--- src/rtl/sr_cmd_gen.sv ---
`timescale 1ns/1ps
// -----------------------------------------------------------------------------
// sr_cmd_gen
//
// Turns two bouncy push-buttons into clean one-cycle set/reset commands for a
// downstream SR flip-flop.
//
// Each button goes through its own path:
//   2-flop synchronizer -> counter debouncer -> registered rising-edge detector.
//
// The two detected presses feed a small command FSM:
//   IDLE  -> SET_P (one cycle) -> HOLD (HOLD_CYCLES cycles) -> IDLE
//   IDLE  -> CLR_P (one cycle) -> HOLD (HOLD_CYCLES cycles) -> IDLE
// Simultaneous presses in IDLE are refused and flagged for one cycle.
// Presses that arrive while the FSM is busy are dropped, not queued.
//
// Parameters
//   DB_CYCLES   : consecutive stable synchronized cycles needed to accept a
//                 button level change (1..255)
//   HOLD_CYCLES : idle gap after each command pulse (1..255)
//
// Ports
//   clk      in   single clock, all state changes on its rising edge
//   reset    in   asynchronous, active-low reset
//   set_btn  in   raw set push-button (asynchronous, bouncy)
//   clr_btn  in   raw clear push-button (asynchronous, bouncy)
//   S        out  one-cycle set command
//   R        out  one-cycle reset command
//   busy     out  high while the FSM is not in IDLE
//   conflict out  one-cycle flag: set and clear qualified in the same cycle
//
// Latency: a button held high is first sampled at edge 1; synchronized after
// edge 2, debounced level rises after edge DB_CYCLES+2, the registered press
// pulse after edge DB_CYCLES+3, and the FSM enters SET_P/CLR_P at edge
// DB_CYCLES+4.
// -----------------------------------------------------------------------------
module sr_cmd_gen #(
    parameter int DB_CYCLES   = 4,
    parameter int HOLD_CYCLES = 2
) (
    input  logic clk,
    input  logic reset,
    input  logic set_btn,
    input  logic clr_btn,
    output logic S,
    output logic R,
    output logic busy,
    output logic conflict
);

    // Channel 0 is the set button, channel 1 the clear button.
    localparam int NCH = 2;
    localparam int CW  = 8;

    // Counter values at which the last cycle of a count is reached.
    localparam logic [CW-1:0] DB_LAST   = CW'(DB_CYCLES - 1);
    localparam logic [CW-1:0] HOLD_LAST = CW'(HOLD_CYCLES - 1);

    logic [NCH-1:0] btn_raw;
    logic [NCH-1:0] press;

    assign btn_raw = {clr_btn, set_btn};

    // -------------------------------------------------------------------------
    // Per-button input conditioning
    // -------------------------------------------------------------------------
    generate
        for (genvar gi = 0; gi < NCH; gi++) begin : g_chan
            logic          sync1_reg;
            logic          sync2_reg;
            logic          level_reg;
            logic          level_next;
            logic          prev_reg;
            logic          press_reg;
            logic [CW-1:0] cnt_reg;
            logic [CW-1:0] cnt_next;

            // Debouncer: count consecutive cycles where the synchronized input
            // disagrees with the accepted level. Any agreeing cycle restarts the
            // count, so only an uninterrupted run of DB_CYCLES flips the level.
            always_comb begin
                cnt_next   = '0;
                level_next = level_reg;
                if (sync2_reg != level_reg) begin
                    if (cnt_reg == DB_LAST) begin
                        level_next = ~level_reg;
                        cnt_next   = '0;
                    end else begin
                        cnt_next = cnt_reg + 1'b1;
                    end
                end
            end

            always_ff @(posedge clk or negedge reset) begin
                if (!reset) begin
                    sync1_reg <= 1'b0;
                    sync2_reg <= 1'b0;
                    level_reg <= 1'b0;
                    prev_reg  <= 1'b0;
                    press_reg <= 1'b0;
                    cnt_reg   <= '0;
                end else begin
                    sync1_reg <= btn_raw[gi];
                    sync2_reg <= sync1_reg;
                    level_reg <= level_next;
                    cnt_reg   <= cnt_next;
                    // Rising edge of the debounced level against its own
                    // delayed copy; the pulse itself is registered so the FSM
                    // sees a clean one-cycle strobe. Releases are ignored.
                    prev_reg  <= level_reg;
                    press_reg <= level_reg & ~prev_reg;
                end
            end

            assign press[gi] = press_reg;
        end
    endgenerate

    // -------------------------------------------------------------------------
    // Command FSM
    // -------------------------------------------------------------------------
    typedef enum logic [1:0] {
        IDLE  = 2'd0,
        SET_P = 2'd1,
        CLR_P = 2'd2,
        HOLD  = 2'd3
    } state_t;

    state_t        state_reg;
    state_t        state_next;
    logic [CW-1:0] hold_cnt_reg;
    logic [CW-1:0] hold_cnt_next;
    logic          conflict_reg;
    logic          conflict_next;
    logic          set_press;
    logic          clr_press;

    assign set_press = press[0];
    assign clr_press = press[1];

    always_comb begin
        state_next    = state_reg;
        hold_cnt_next = '0;
        conflict_next = 1'b0;
        case (state_reg)
            IDLE: begin
                // Both buttons at once is ambiguous: issue nothing, raise flag.
                if (set_press && clr_press) begin
                    conflict_next = 1'b1;
                end else if (set_press) begin
                    state_next = SET_P;
                end else if (clr_press) begin
                    state_next = CLR_P;
                end
            end
            SET_P: state_next = HOLD;
            CLR_P: state_next = HOLD;
            HOLD: begin
                // Presses seen here are simply not looked at, so they are lost.
                if (hold_cnt_reg == HOLD_LAST) begin
                    state_next = IDLE;
                end else begin
                    hold_cnt_next = hold_cnt_reg + 1'b1;
                end
            end
            default: state_next = IDLE;
        endcase
    end

    always_ff @(posedge clk or negedge reset) begin
        if (!reset) begin
            state_reg    <= IDLE;
            hold_cnt_reg <= '0;
            conflict_reg <= 1'b0;
        end else begin
            state_reg    <= state_next;
            hold_cnt_reg <= hold_cnt_next;
            conflict_reg <= conflict_next;
        end
    end

    // Outputs are decoded from registered state only, so reset forces them low
    // at once and S/R are mutually exclusive by construction.
    assign S        = (state_reg == SET_P);
    assign R        = (state_reg == CLR_P);
    assign busy     = (state_reg != IDLE);
    assign conflict = conflict_reg;

endmodule
--- config.mk ---
export PLATFORM = asap7
export DESIGN_NAME = sr_cmd_gen
export DESIGN_NICKNAME = d
export VERILOG_FILES = /design/src/rtl/sr_cmd_gen.sv
export SDC_FILE = /design/constraint.sdc
export NUM_CORES = 1
export LEC_CHECK = 0
export ABC_AREA = 1
export BUFFER_PORTS_ARGS = -buffer_cell BUFx4_ASAP7_75t_R
export CORE_ASPECT_RATIO = 1.25
export CORE_MARGIN = 3
export CORE_UTILIZATION = 25
export CORNER = TC
export DETAILED_ROUTE_END_ITERATION = 10
export PLACE_DENSITY = 0.52
export SETUP_SLACK_MARGIN = 40.0
export SLEW_MARGIN = 20
export SYNTH_ARGS = -nofsm -noshare
export SYNTH_HDL_FRONTEND = slang
export SYNTH_SLANG_ARGS = --single-unit
--- constraint.sdc ---
# times in ps, capacitances in fF
create_clock -name clk -period 250 [get_ports clk]
set_clock_uncertainty 10 [all_clocks]
set_input_delay 50 -clock clk [delete_from_list [all_inputs] [get_ports clk]]
set_output_delay 50 -clock clk [all_outputs]
set_load 2 [all_outputs]
==> impl_results.md, run 1 <==
* Outcome: finished, final reports clean
* Post-route minimum period at 245 ps
* Power density over cell area at 16900 nW/um^2
* First-pass detailed-route iteration total at 2
* Final GP Congestion at about 0.5
* Hold WS at between 7 and 8 ps
* Via count of the first global-routing pass at around 1600
* Path type of the worst setup path: flip-flop to output port
* Max reg flops at 16
* Via count of the routed design at between 1500 and 2000
* Worst slew margin at 68.8%
* Maximum number of pins on one net before global-route repair at 38
* Max-Cap Viols at 0
* Number of buffers between clock root and the deepest sink at 2
* Area enclosed by the die boundary at about 280 um^2
* Top achievable clock speed at between 4000 and 5000 MHz
* Violation count after the first detailed-route iteration at 15
* Die span in y at ~18 um
* Count of different cell masters after synthesis at 23
* Cell types with the largest area share after synthesis: DFFASRHQNx1, NAND2x1, NOR2x1
* Kind of start point of the critical path: flip-flop
* Total Power at 607 uW
* Rows at 43
* Unrepaired setup endpoints after global routing: yes
* Number of setup violations in the final report at 0
* Flip-flop and latch count after synthesis at 37
* Fraction of final layout cells sized beyond drive strength 1 at approximately 30%
* Largest driver fanout on the critical path at 4
* WL/cell at around 1.2 um
* Total standard cell area after synthesis at between 20 and 30 um^2
* Root cell of the clock tree: BUFx4
* Worst IR drop on VDD at roughly 4.9 mV
* TritonCTS clock tree: built
* Final hold violation count at 0
* Required @ worst endpoint at roughly 190 ps
* Critical path data arrival time at around 190 ps
* Post-layout util at approximately a third
* Share of the yosys chip area belonging to registers at between 40% and 50%
* Total negative slack for setup checks at 0 ps
* Antenna violation net count after detailed routing at 0
* Total clock buffers created by CTS at 5
* Clock latency on the worst-skew pair at ~55 ps
* Area fraction of the dominant cell type after synthesis at between 40% and 50%
* Number of sinks handled by clock tree synthesis at 37
* First-pass GRT wire length at between 700 and 800 um
* Final non-filler cell total at about 340
* Total gr overflow at 0
* Ant. Diodes at 0
* Initial Util at approximately a quarter
* Number of port buffers at 7
* Clock transition at path regs at 21 ps
* Detailed placer's ending HPWL at 304 um
* Final slew viol count at 0
* Most area-hungry cell type in the Yosys netlist: DFFASRHQNx1
* Area growth from synthesis to layout at 26.9%
* Via density at between 4 and 5
* Transition time at the pin with the least slew margin at about 100 ps
* Average cell area after synthesis at around 0.15 um^2
* Drc violations at 0
* Net count of the finished layout at roughly 260
* # placed instances at ~320
* I/O pins at 8
* Total core area at ~110 um^2
* Total detailed-routing wirelength at around 420 um
* Mapped Cells at 187
* H-tree lvl count at 2
* Most frequent cells in the layout: DFFASRHQNx1, TIEHIx1, NAND2x1
* Leakage at about 24 nW
* Overall routing resource usage at under 10%
* Worst Hold Class: primary input to flip-flop
* Syn. warnings at 1
* Type of element capturing the critical path: output port
* X dimension of the die at 15.5 um
* Fin crit share at 98.1%
==> metal layers <==
metal	vias up	track usage, %	wire length (um)
M7	-	0	0
M6	0	0	0
M2	910	3.92	169
M3	25	3.80	212
M5	0	1.01	16
M4	5	0.601	17
M1	681	-	-
==> worst paths after layout <==
check,start,to,slack [ps],depth (start not counted)
setup reg to reg,state_reg[1]$_DFFE_PN0P_,state_reg[0]$_DFFE_PN0P_,40,6
setup / recovery,state_reg[0]$_DFFE_PN0P_,busy,5,3
hold / removal,set_btn,g_chan[0].sync1_reg$_DFF_PN0_,8,2
max in group asynchronous,reset,g_chan[0].level_reg$_DFFE_PN0P_,188,2
hold reg to reg,g_chan[0].sync1_reg$_DFF_PN0_,g_chan[0].sync2_reg$_DFF_PN0_,37,1
min in group asynchronous,reset,g_chan[1].cnt_reg[1]$_DFF_PN0_,9,2
==> metrics by stage <==
stage / area, um^2 / setup WS, ps
final: 35.9 / 4.71
after global routing: 35.9 / -2.57
after CTS: 34.7 / 3.84
after detailed placement: 33.1 / 38.2
after global placement: 33.1 / 41.2
after floorplan: 29.9 / 50.9
==> layout make-up <==
cell class	count	area, um^2
inverter	25	1.21
multi-input combinational	124	13.1
tie	37	1.62
clock buffer	6	0.714
fill	539	73.8
tap	86	2.51
timing repair buffer	28	2.77
sequential	37	14.0
==> worst max-delay path, stage by stage, from the launching register on <==
cell	delay (ps)
DFFASRHQNx1	72
AND2x2	33
INVx3	9
BUFx6f	16
==> power by group <==
part           leakage [nW]  internal, mW  switching [mW]
Sequential             5.72         0.178          0.0338
Combinational          17.0         0.139           0.149
Clock                 0.904        0.0531          0.0544
Total                  23.6         0.370           0.237
==> Yosys cell counts, drive strengths merged <==
cell / number
AOI211: 2
XNOR2: 2
AOI21: 11
NOR2: 32
AND3: 3
AND2: 15
NAND3: 3
TIEHI: 1
OAI21: 14
OR2: 1
DFFASRHQN: 37
XOR2: 3
INV: 25
AO21: 5
NAND2: 29
OA21: 4
==> timing repair <==
| item | in CTS | in global routing |
|---|---|---|
| hold buffers | 3 | 0 |
| pin swaps | 2 | 5 |
| endpoints found under the hold margin | 10 | 0 |
| setup buffers | 6 | 12 |
| gates resized for setup | 7 | 5 |
| setup endpoints to repair | 4 | 14 |
==> cell families (layout without fill, tap and decap cells) <==
| group | count (synthesis) | after routing | synth area share [%] |
|---|---|---|---|
| compound gates | 36 | 36 | 14.6 |
| simple gates | 83 | 83 | 28.8 |
| xor+xnor | 5 | 5 | 2.83 |
| buf+inv | 25 | 59 | 4.07 |
| other cells | 1 | 37 | 0.155 |
| flops | 37 | 37 | 49.6 |
Note: power is estimated with default switching activity, not from simulation.
==> run 2, diff against run 1 <==
==> config.mk (replaced) <==
export PLATFORM = asap7
export DESIGN_NAME = sr_cmd_gen
export DESIGN_NICKNAME = d
export VERILOG_FILES = /design/src/rtl/sr_cmd_gen.sv
export SDC_FILE = /design/constraint.sdc
export NUM_CORES = 1
export LEC_CHECK = 0
export BUFFER_PORTS_ARGS = -buffer_cell BUFx4_ASAP7_75t_R
export CORE_ASPECT_RATIO = 1.25
export CORE_MARGIN = 3
export CORE_UTILIZATION = 47
export CORNER = TC
export DETAILED_ROUTE_END_ITERATION = 10
export PLACE_DENSITY = 0.77
export SETUP_SLACK_MARGIN = 10.0
export SLEW_MARGIN = 20
export SYNTH_ARGS = -nofsm -noshare
export SYNTH_HDL_FRONTEND = slang
export SYNTH_SLANG_ARGS = --single-unit
==> run 2 against run 1 <==
Effect of this change: first-iteration DRC count is 73% higher; critical path type unchanged; cell area down 17%; critical path depth unchanged; final cell count shrank 24%; clock power shrank 12%.
==> impl_results.md, run 2 <==
* Post-route minimum period at 246 ps (+0.770 ps)
* Cell types with the largest area share after synthesis: DFFASRHQNx1, XOR2x2, AND2x2
* Via density at 5.68 (+20%)
* Antenna violation net count after detailed routing at 0 (unchanged)
* Detailed placer's ending HPWL at 268 um (-12%)
* Area growth from synthesis to layout at 24.5%
* Share of the yosys chip area belonging to registers at 58.7% (+9.1 points)
* Cell-by-cell trace of the critical path: INVx1 > AND2x2 > BUFx6f
* Main synth FF type: DFFASRHQNx1
* Pre-CTS worst setup slack at 29.5 ps (-8.70 ps)
* Area enclosed by the die boundary at 173 um^2 (-38%)
* Fin crit share at 98.4% (+0.31 points)
* Most frequently used cell type in the post-synthesis netlist: DFFASRHQNx1
* Fraction of final layout cells sized beyond drive strength 1 at 26.7% (-2.9 points)
* Hold WS at 8.48 ps (+0.529 ps)
* Crit path largest cell delay at 73 ps (+2 ps)
* Largest driver fanout on the critical path at 3 (-1)
* Path length in cells of the critical path at 3 (unchanged)
* Outcome: finished, final reports clean
* Total core area at 47.8 um^2 (-56%)
* Ant. Diodes at 0 (unchanged)
* CP max-delay cell: DFFASRHQNx1
* Count of different cell masters after synthesis at 19 (-17%)
* Average cell area after synthesis at 0.170 um^2 (+12%)
* FF/Latch Area at 14.0 um^2 (unchanged)
* Relative contribution of the clock network to total power at 20.1% (+2.4 points)
* Total detailed-routing wirelength at 359 um (-13%)
* Placed Instance Area at 28.4 um^2 (-14%)
* First-pass GRT wire length at 617 um (-13%)
* Type of element capturing the critical path: output port
* Worst Hold Class: primary input to flip-flop
* Die span in y at 14.0 um (-22%)
* Final GP Congestion at 0.515 (+3.5%)
* Max-Cap Viols at 0 (unchanged)
* Top cell types by occurrence after synthesis: DFFASRHQNx1, INVx1, AND2x2, AND3x1
* Syn. warnings at 1 (unchanged)
* Max reg flops at 16 (unchanged)
* Clock latency on the worst-skew pair at 51 ps (-4 ps)
* Via count of the routed design at 1489 (-8.1%)
* Number of sinks handled by clock tree synthesis at 37 (unchanged)
* Leakage at 19.6 nW (-17%)
* Total negative slack for setup checks at 0 ps (unchanged)
* Initial Util at 50.1% (+24 points)
* H-tree lvl count at 2 (unchanged)
* Post-layout worst setup margin at 3.94 ps (-0.770 ps)
* Path type of the worst setup path: flip-flop to output port
* Critical path buffer and inverter count at 2 (unchanged)
* # fillers at 234 (-57%)
* Via count of the first global-routing pass at 1414 (-10%)
* Power share of the sequential group at 43.6% (+8.7 points)
* Most frequent cells in the layout: DFFASRHQNx1, TIEHIx1, INVx1
* Drc violations at 0 (unchanged)
* FF-to-FF path depth at 5 (-1)
* Total clock buffers created by CTS at 5 (unchanged)
* Unrepaired setup endpoints after global routing: yes
* Design internal power at 303 uW (-18%)
* Overall routing resource usage at 2.71% (+0.79 points)
* Area fraction of the dominant cell type after synthesis at 58.7% (+9.1 points)
* Power density over cell area at 15800 nW/um^2 (-6.6%)
* Number of cells traversed by the worst hold path at 2 (unchanged)
* Total gr overflow at 0 (unchanged)
* Final slew viol count at 0 (unchanged)
* Switching portion of total power at 35.6% (-3.5 points)
* Kind of start point of the critical path: flip-flop
* Worst IR drop on VDD at 3.71 mV (-24%)
* Rows at 28 (-35%)
* Flip-flop and latch count after synthesis at 37 (unchanged)
* Number of buffers between clock root and the deepest sink at 2 (unchanged)
* TritonCTS clock tree: built
* Multi-input logic area at 9.19 um^2 (-30%)
* Final hold violation count at 0 (unchanged)
* Top achievable clock speed at 4060 MHz (-0.31%)
* Violation count after the first detailed-route iteration at 26 (+11)
* X dimension of the die at 12.4 um (-20%)
* Required @ worst endpoint at 190 ps (about the same)
* Total standard cell area after synthesis at 23.9 um^2 (-16%)
* Worst slew margin at 71.1% (+2.3 points)
* Combinational share of power at 36.2% (-11 points)
* Total non-filler cell area in the finished layout at 29.8 um^2 (-17%)
* Maximum number of pins on one net before global-route repair at 38 (unchanged)
* Clock transition at path regs at 33 ps (+12 ps)
* Root cell of the clock tree: BUFx2
* Number of port buffers at 7 (unchanged)
* I/O pins at 8 (unchanged)
* First-pass detailed-route iteration total at 2 (unchanged)
* Critical path data arrival time at 186 ps (about the same)
* Total Power at 470 uW (-23%)
* Mapped Cells at 141 (-25%)
* Top delay family on crit path: flip-flops
* WL/cell at 1.37 um (+13%)
* Most area-hungry cell type in the Yosys netlist: DFFASRHQNx1
* Switching power of the nets at 167 uW (-29%)
* Ys async rst share at 100% (unchanged)
* Number of setup violations in the final report at 0 (unchanged)
* Transition time at the pin with the least slew margin at 92.5 ps (-7.26 ps)
* Net count of the finished layout at 209 (-20%)
## run 2: cell count changes in the layout (fill, tap and decap cells not counted), moves of 7 or more
cell and delta:
AND3x1 +10, AOI21x1 -7, NAND2x1 -20, NOR2x1 -18, NOR2x2 -7, OAI21x1 -7
OR3x1 +8
## run 2: what timing repair did
item                                    4_1_cts  5_1_grt
setup buffers                                 4        1
hold endpoints to repair                     27        0
pin swaps                                     2        0
hold buffers                                  3        0
endpoints found under the setup margin        3        3
resized for setup                             3        1
## run 2: layout make-up
type / count / share of cell area [%]
flip-flops and latches: 37 / 47.1
clock inverters: 1 / 0.245
well taps: 56 / 5.48
tie cells: 37 / 5.44
clock buffers: 7 / 2.06
repair buffers: 21 / 6.61
multi-input cells: 88 / 30.9
inverters: 15 / 2.20
## run 2: path summary, 6_finish.rpt
path	from	to	slack, ps
max in group asynchronous	reset	g_chan[1].cnt_reg[1]$_DFF_PN0_	187
max reg2reg	state_reg[1]$_DFFE_PN0P_	state_reg[0]$_DFFE_PN0P_	18
min reg2reg	g_chan[1].sync1_reg$_DFF_PN0_	g_chan[1].sync2_reg$_DFF_PN0_	36
max	state_reg[1]$_DFFE_PN0P_	R	4
min	clr_btn	g_chan[1].sync1_reg$_DFF_PN0_	8
min in group asynchronous	reset	hold_cnt_reg[5]$_DFF_PN0_	12
## run 2: kinds of logic (layout without fill, tap and decap cells)
logic type / count (synthesis) / count (layout) / share of synthesized area (%)
DFF: 37 / 37 / 58.7
and+or+nand+nor: 61 / 61 / 24.1
buffers and inverters: 15 / 44 / 2.74
AOI/OAI and AO/OA: 19 / 19 / 8.90
xor gates and xnor gates: 8 / 8 / 5.37
other: 1 / 37 / 0.183
## run 2: stage by stage
| step | utilization, % | cells |
|---|---|---|
| 6_report | 62.3 | 262 |
| 2_1_floorplan | - | 177 |
| 5_1_grt | 62.3 | 262 |
| 3_3_place_gp | 59.4 | 246 |
| 4_1_cts | 62.1 | 261 |
| 3_5_place_dp | 59.4 | 246 |
## run 2: power groups by stage
stage                     logic (mW)  clock network (mW)  registers [mW]
after floorplan                0.112                   0           0.217
after global placement         0.152                   0           0.210
after detailed placement       0.155                   0           0.212
after CTS                      0.168              0.0957           0.205
after global routing           0.179               0.101           0.207
final                          0.170              0.0946           0.205
## run 2: per-layer routing
metal	wire length, um	GRT usage [%]	up-vias
M7	0	0	-
M2	137	5.29	859
M1	-	-	576
M3	188	5.65	48
M4	27	1.35	6
M6	0	0	0
M5	6	0.834	0
==> run 3, diff against run 2 <==
--- a/config.mk
+++ b/config.mk
@@ -11,7 +11,7 @@
 export CORE_UTILIZATION = 47
 export CORNER = TC
 export DETAILED_ROUTE_END_ITERATION = 10
-export PLACE_DENSITY = 0.77
+export PLACE_DENSITY = 0.66
 export SETUP_SLACK_MARGIN = 10.0
 export SLEW_MARGIN = 20
 export SYNTH_ARGS = -nofsm -noshare
==> run 3 against run 2 <==
Effect of this change: the run now ends with negative setup slack unresolved; global-route usage rose by 0.14 points; final cell count fell by 0.38%; clock power rose by 22%; largest cell class unchanged; highest routed layer unchanged.
==> impl_results.md, run 3 (synthesized netlist as in run 2, its figures left out) <==
* Outcome: complete, but fails checks
* Violated checks: negative setup slack
* Total clock buffers created by CTS at 5 (unchanged)
* Final non-filler cell total at 261 (-0.38%)
* Unrepaired setup endpoints after global routing: yes
* Top achievable clock speed at 4000 MHz (-1.6%)
* Relative contribution of the clock network to total power at 23.5% (+3.4 points)
* Combinational share of power at 34.6% (-1.6 points)
* X dimension of the die at 12.4 um (unchanged)
* Worst IR drop on VDD at 3.85 mV (+3.7%)
* Total Power at 490 uW (+4.4%)
* Final GP Congestion at 0.519 (+0.68%)
* Fraction of final layout cells sized beyond drive strength 1 at 26.8% (+0.13 points)
* Via count of the first global-routing pass at 1510 (+6.8%)
* Type of element capturing the critical path: output port
* Area enclosed by the die boundary at 173 um^2 (unchanged)
* Final hold violation count at 0 (unchanged)
* Total gr overflow at 0 (unchanged)
* Area growth from synthesis to layout at 25.1%
* Transition time at the pin with the least slew margin at 94.9 ps (+2.37 ps)
* Switching power of the nets at 172 uW (+3.1%)
* Post-layout util at 62.6% (+0.31 points)
* Pre-CTS worst setup slack at 28.9 ps (-0.580 ps)
* Net count of the finished layout at 208 (-0.48%)
* Antenna violation net count after detailed routing at 0 (unchanged)
* Ant. Diodes at 0 (unchanged)
* Number of sinks handled by clock tree synthesis at 37 (unchanged)
* Maximum number of pins on one net before global-route repair at 38 (unchanged)
* Switching portion of total power at 35.1% (-0.45 points)
* Post-layout worst setup margin at -0.000985 ps (-3.94 ps)
* Number of port buffers at 7 (unchanged)
* Hold WS at 6.87 ps (-1.61 ps)
* Die span in y at 14.0 um (unchanged)
* Initial Util at 50.1% (unchanged)
* Via count of the routed design at 1471 (-1.2%)
* Fin crit share at 100% (+1.6 points)
* I/O pins at 8 (unchanged)
* Clock latency on the worst-skew pair at 53 ps (+2 ps)
* Worst Hold Class: primary input to flip-flop
* Power share of the sequential group at 41.9% (-1.7 points)
* Final slew viol count at 0 (unchanged)
* Via density at 5.64 (-0.83%)
* Leakage at 19.8 nW (+1.3%)
* Total negative slack for setup checks at 0 ps (unchanged)
* WL/cell at 1.39 um (+1.5%)
* Number of buffers between clock root and the deepest sink at 2 (unchanged)
* Max-Cap Viols at 0 (unchanged)
* Number of setup violations in the final report at 0 (unchanged)
* H-tree lvl count at 2 (unchanged)
* Post-route minimum period at 250 ps (+3.94 ps)
* Clock transition at path regs at 36 ps (+3 ps)
* Total core area at 47.8 um^2 (unchanged)
* Total non-filler cell area in the finished layout at 29.9 um^2 (+0.49%)
* Max reg flops at 16 (unchanged)
* Critical path data arrival time at 190 ps (+4 ps)
* Root cell of the clock tree: BUFx2
* Largest driver fanout on the critical path at 4 (+1)
* Worst slew margin at 70.4% (-0.74 points)
* Kind of start point of the critical path: flip-flop
* Placed Instance Area at 28.4 um^2 (unchanged)
* First-pass detailed-route iteration total at 3 (+1)
* Total detailed-routing wirelength at 363 um (+1.1%)
* Drc violations at 0 (unchanged)
* Overall routing resource usage at 2.85% (+0.14 points)
* Violation count after the first detailed-route iteration at 81 (+210%)
* First-pass GRT wire length at 660 um (+7.0%)
* Detailed placer's ending HPWL at 261 um (-2.8%)
* # placed instances at 246 (unchanged)
* Design internal power at 318 uW (+5.1%)
* Rows at 28 (unchanged)
* Power density over cell area at 16400 nW/um^2 (+3.9%)
* Path type of the worst setup path: flip-flop to output port
* Most frequent cells in the layout: DFFASRHQNx1, TIEHIx1, INVx1
* Required @ worst endpoint at 190 ps (about the same)
* TritonCTS clock tree: built
## run 3: worst paths after layout
check | end | depth (start not counted) | slack, ps | start
max reg2reg | g_chan[0].cnt_reg[5]$_DFF_PN0_ | 3 | 21 | g_chan[0].cnt_reg[1]$_DFF_PN0_
min | g_chan[1].sync1_reg$_DFF_PN0_ | 2 | 7 | clr_btn
max in group asynchronous | g_chan[1].sync2_reg$_DFF_PN0_ | 2 | 186 | reset
max | S | 3 | -0.001 | state_reg[0]$_DFFE_PN0P_
min reg2reg | g_chan[1].sync2_reg$_DFF_PN0_ | 1 | 35 | g_chan[1].sync1_reg$_DFF_PN0_
min in group asynchronous | hold_cnt_reg[6]$_DFF_PN0_ | 2 | 8 | reset
## run 3: critical path, cell delays in order (launching register included)
cell and delay (ps):
DFFASRHQNx1 77, BUFx3 29, NOR2x1 11, BUFx4f 19
## run 3: power groups by stage
| stage | Combinational [mW] | Sequential (mW) | Clock, mW |
|---|---|---|---|
| 2_1_floorplan | 0.112 | 0.217 | 0 |
| 3_3_place_gp | 0.153 | 0.211 | 0 |
| 3_5_place_dp | 0.155 | 0.212 | 0 |
| 4_1_cts | 0.169 | 0.205 | 0.118 |
| 5_1_grt | 0.179 | 0.209 | 0.123 |
| 6_report | 0.170 | 0.206 | 0.115 |
## run 3: repair_timing
| item | in CTS | in global routing |
|---|---|---|
| setup buffers | 4 | 0 |
| pin swaps | 1 | 1 |
| hold buffers | 3 | 0 |
| endpoints found under the hold margin | 39 | 0 |
| gates resized for setup | 4 | 1 |
| endpoints found under the setup margin | 3 | 5 |
## run 3: layer usage
layer  up-vias  global-route usage (%)  routed length, um
M5           0                    1.11                  4
M3          47                    5.80                193
M6           0                       0                  0
M7           -                       0                  0
M4           5                    1.14                 27
M2         845                    5.77                137
M1         574                       -                  -
## run 3: cell type report
cell class / instances / area (um^2)
Clock buffer: 7 / 0.773
Clock inverter: 1 / 0.0875
Tie cell: 37 / 1.62
Fill cell: 258 / 17.8
Timing Repair Buffer: 20 / 1.88
Inverter: 15 / 0.656
Sequential cell: 37 / 14.0
Multi-Input combinational cell: 88 / 9.24
Tap cell: 56 / 1.63
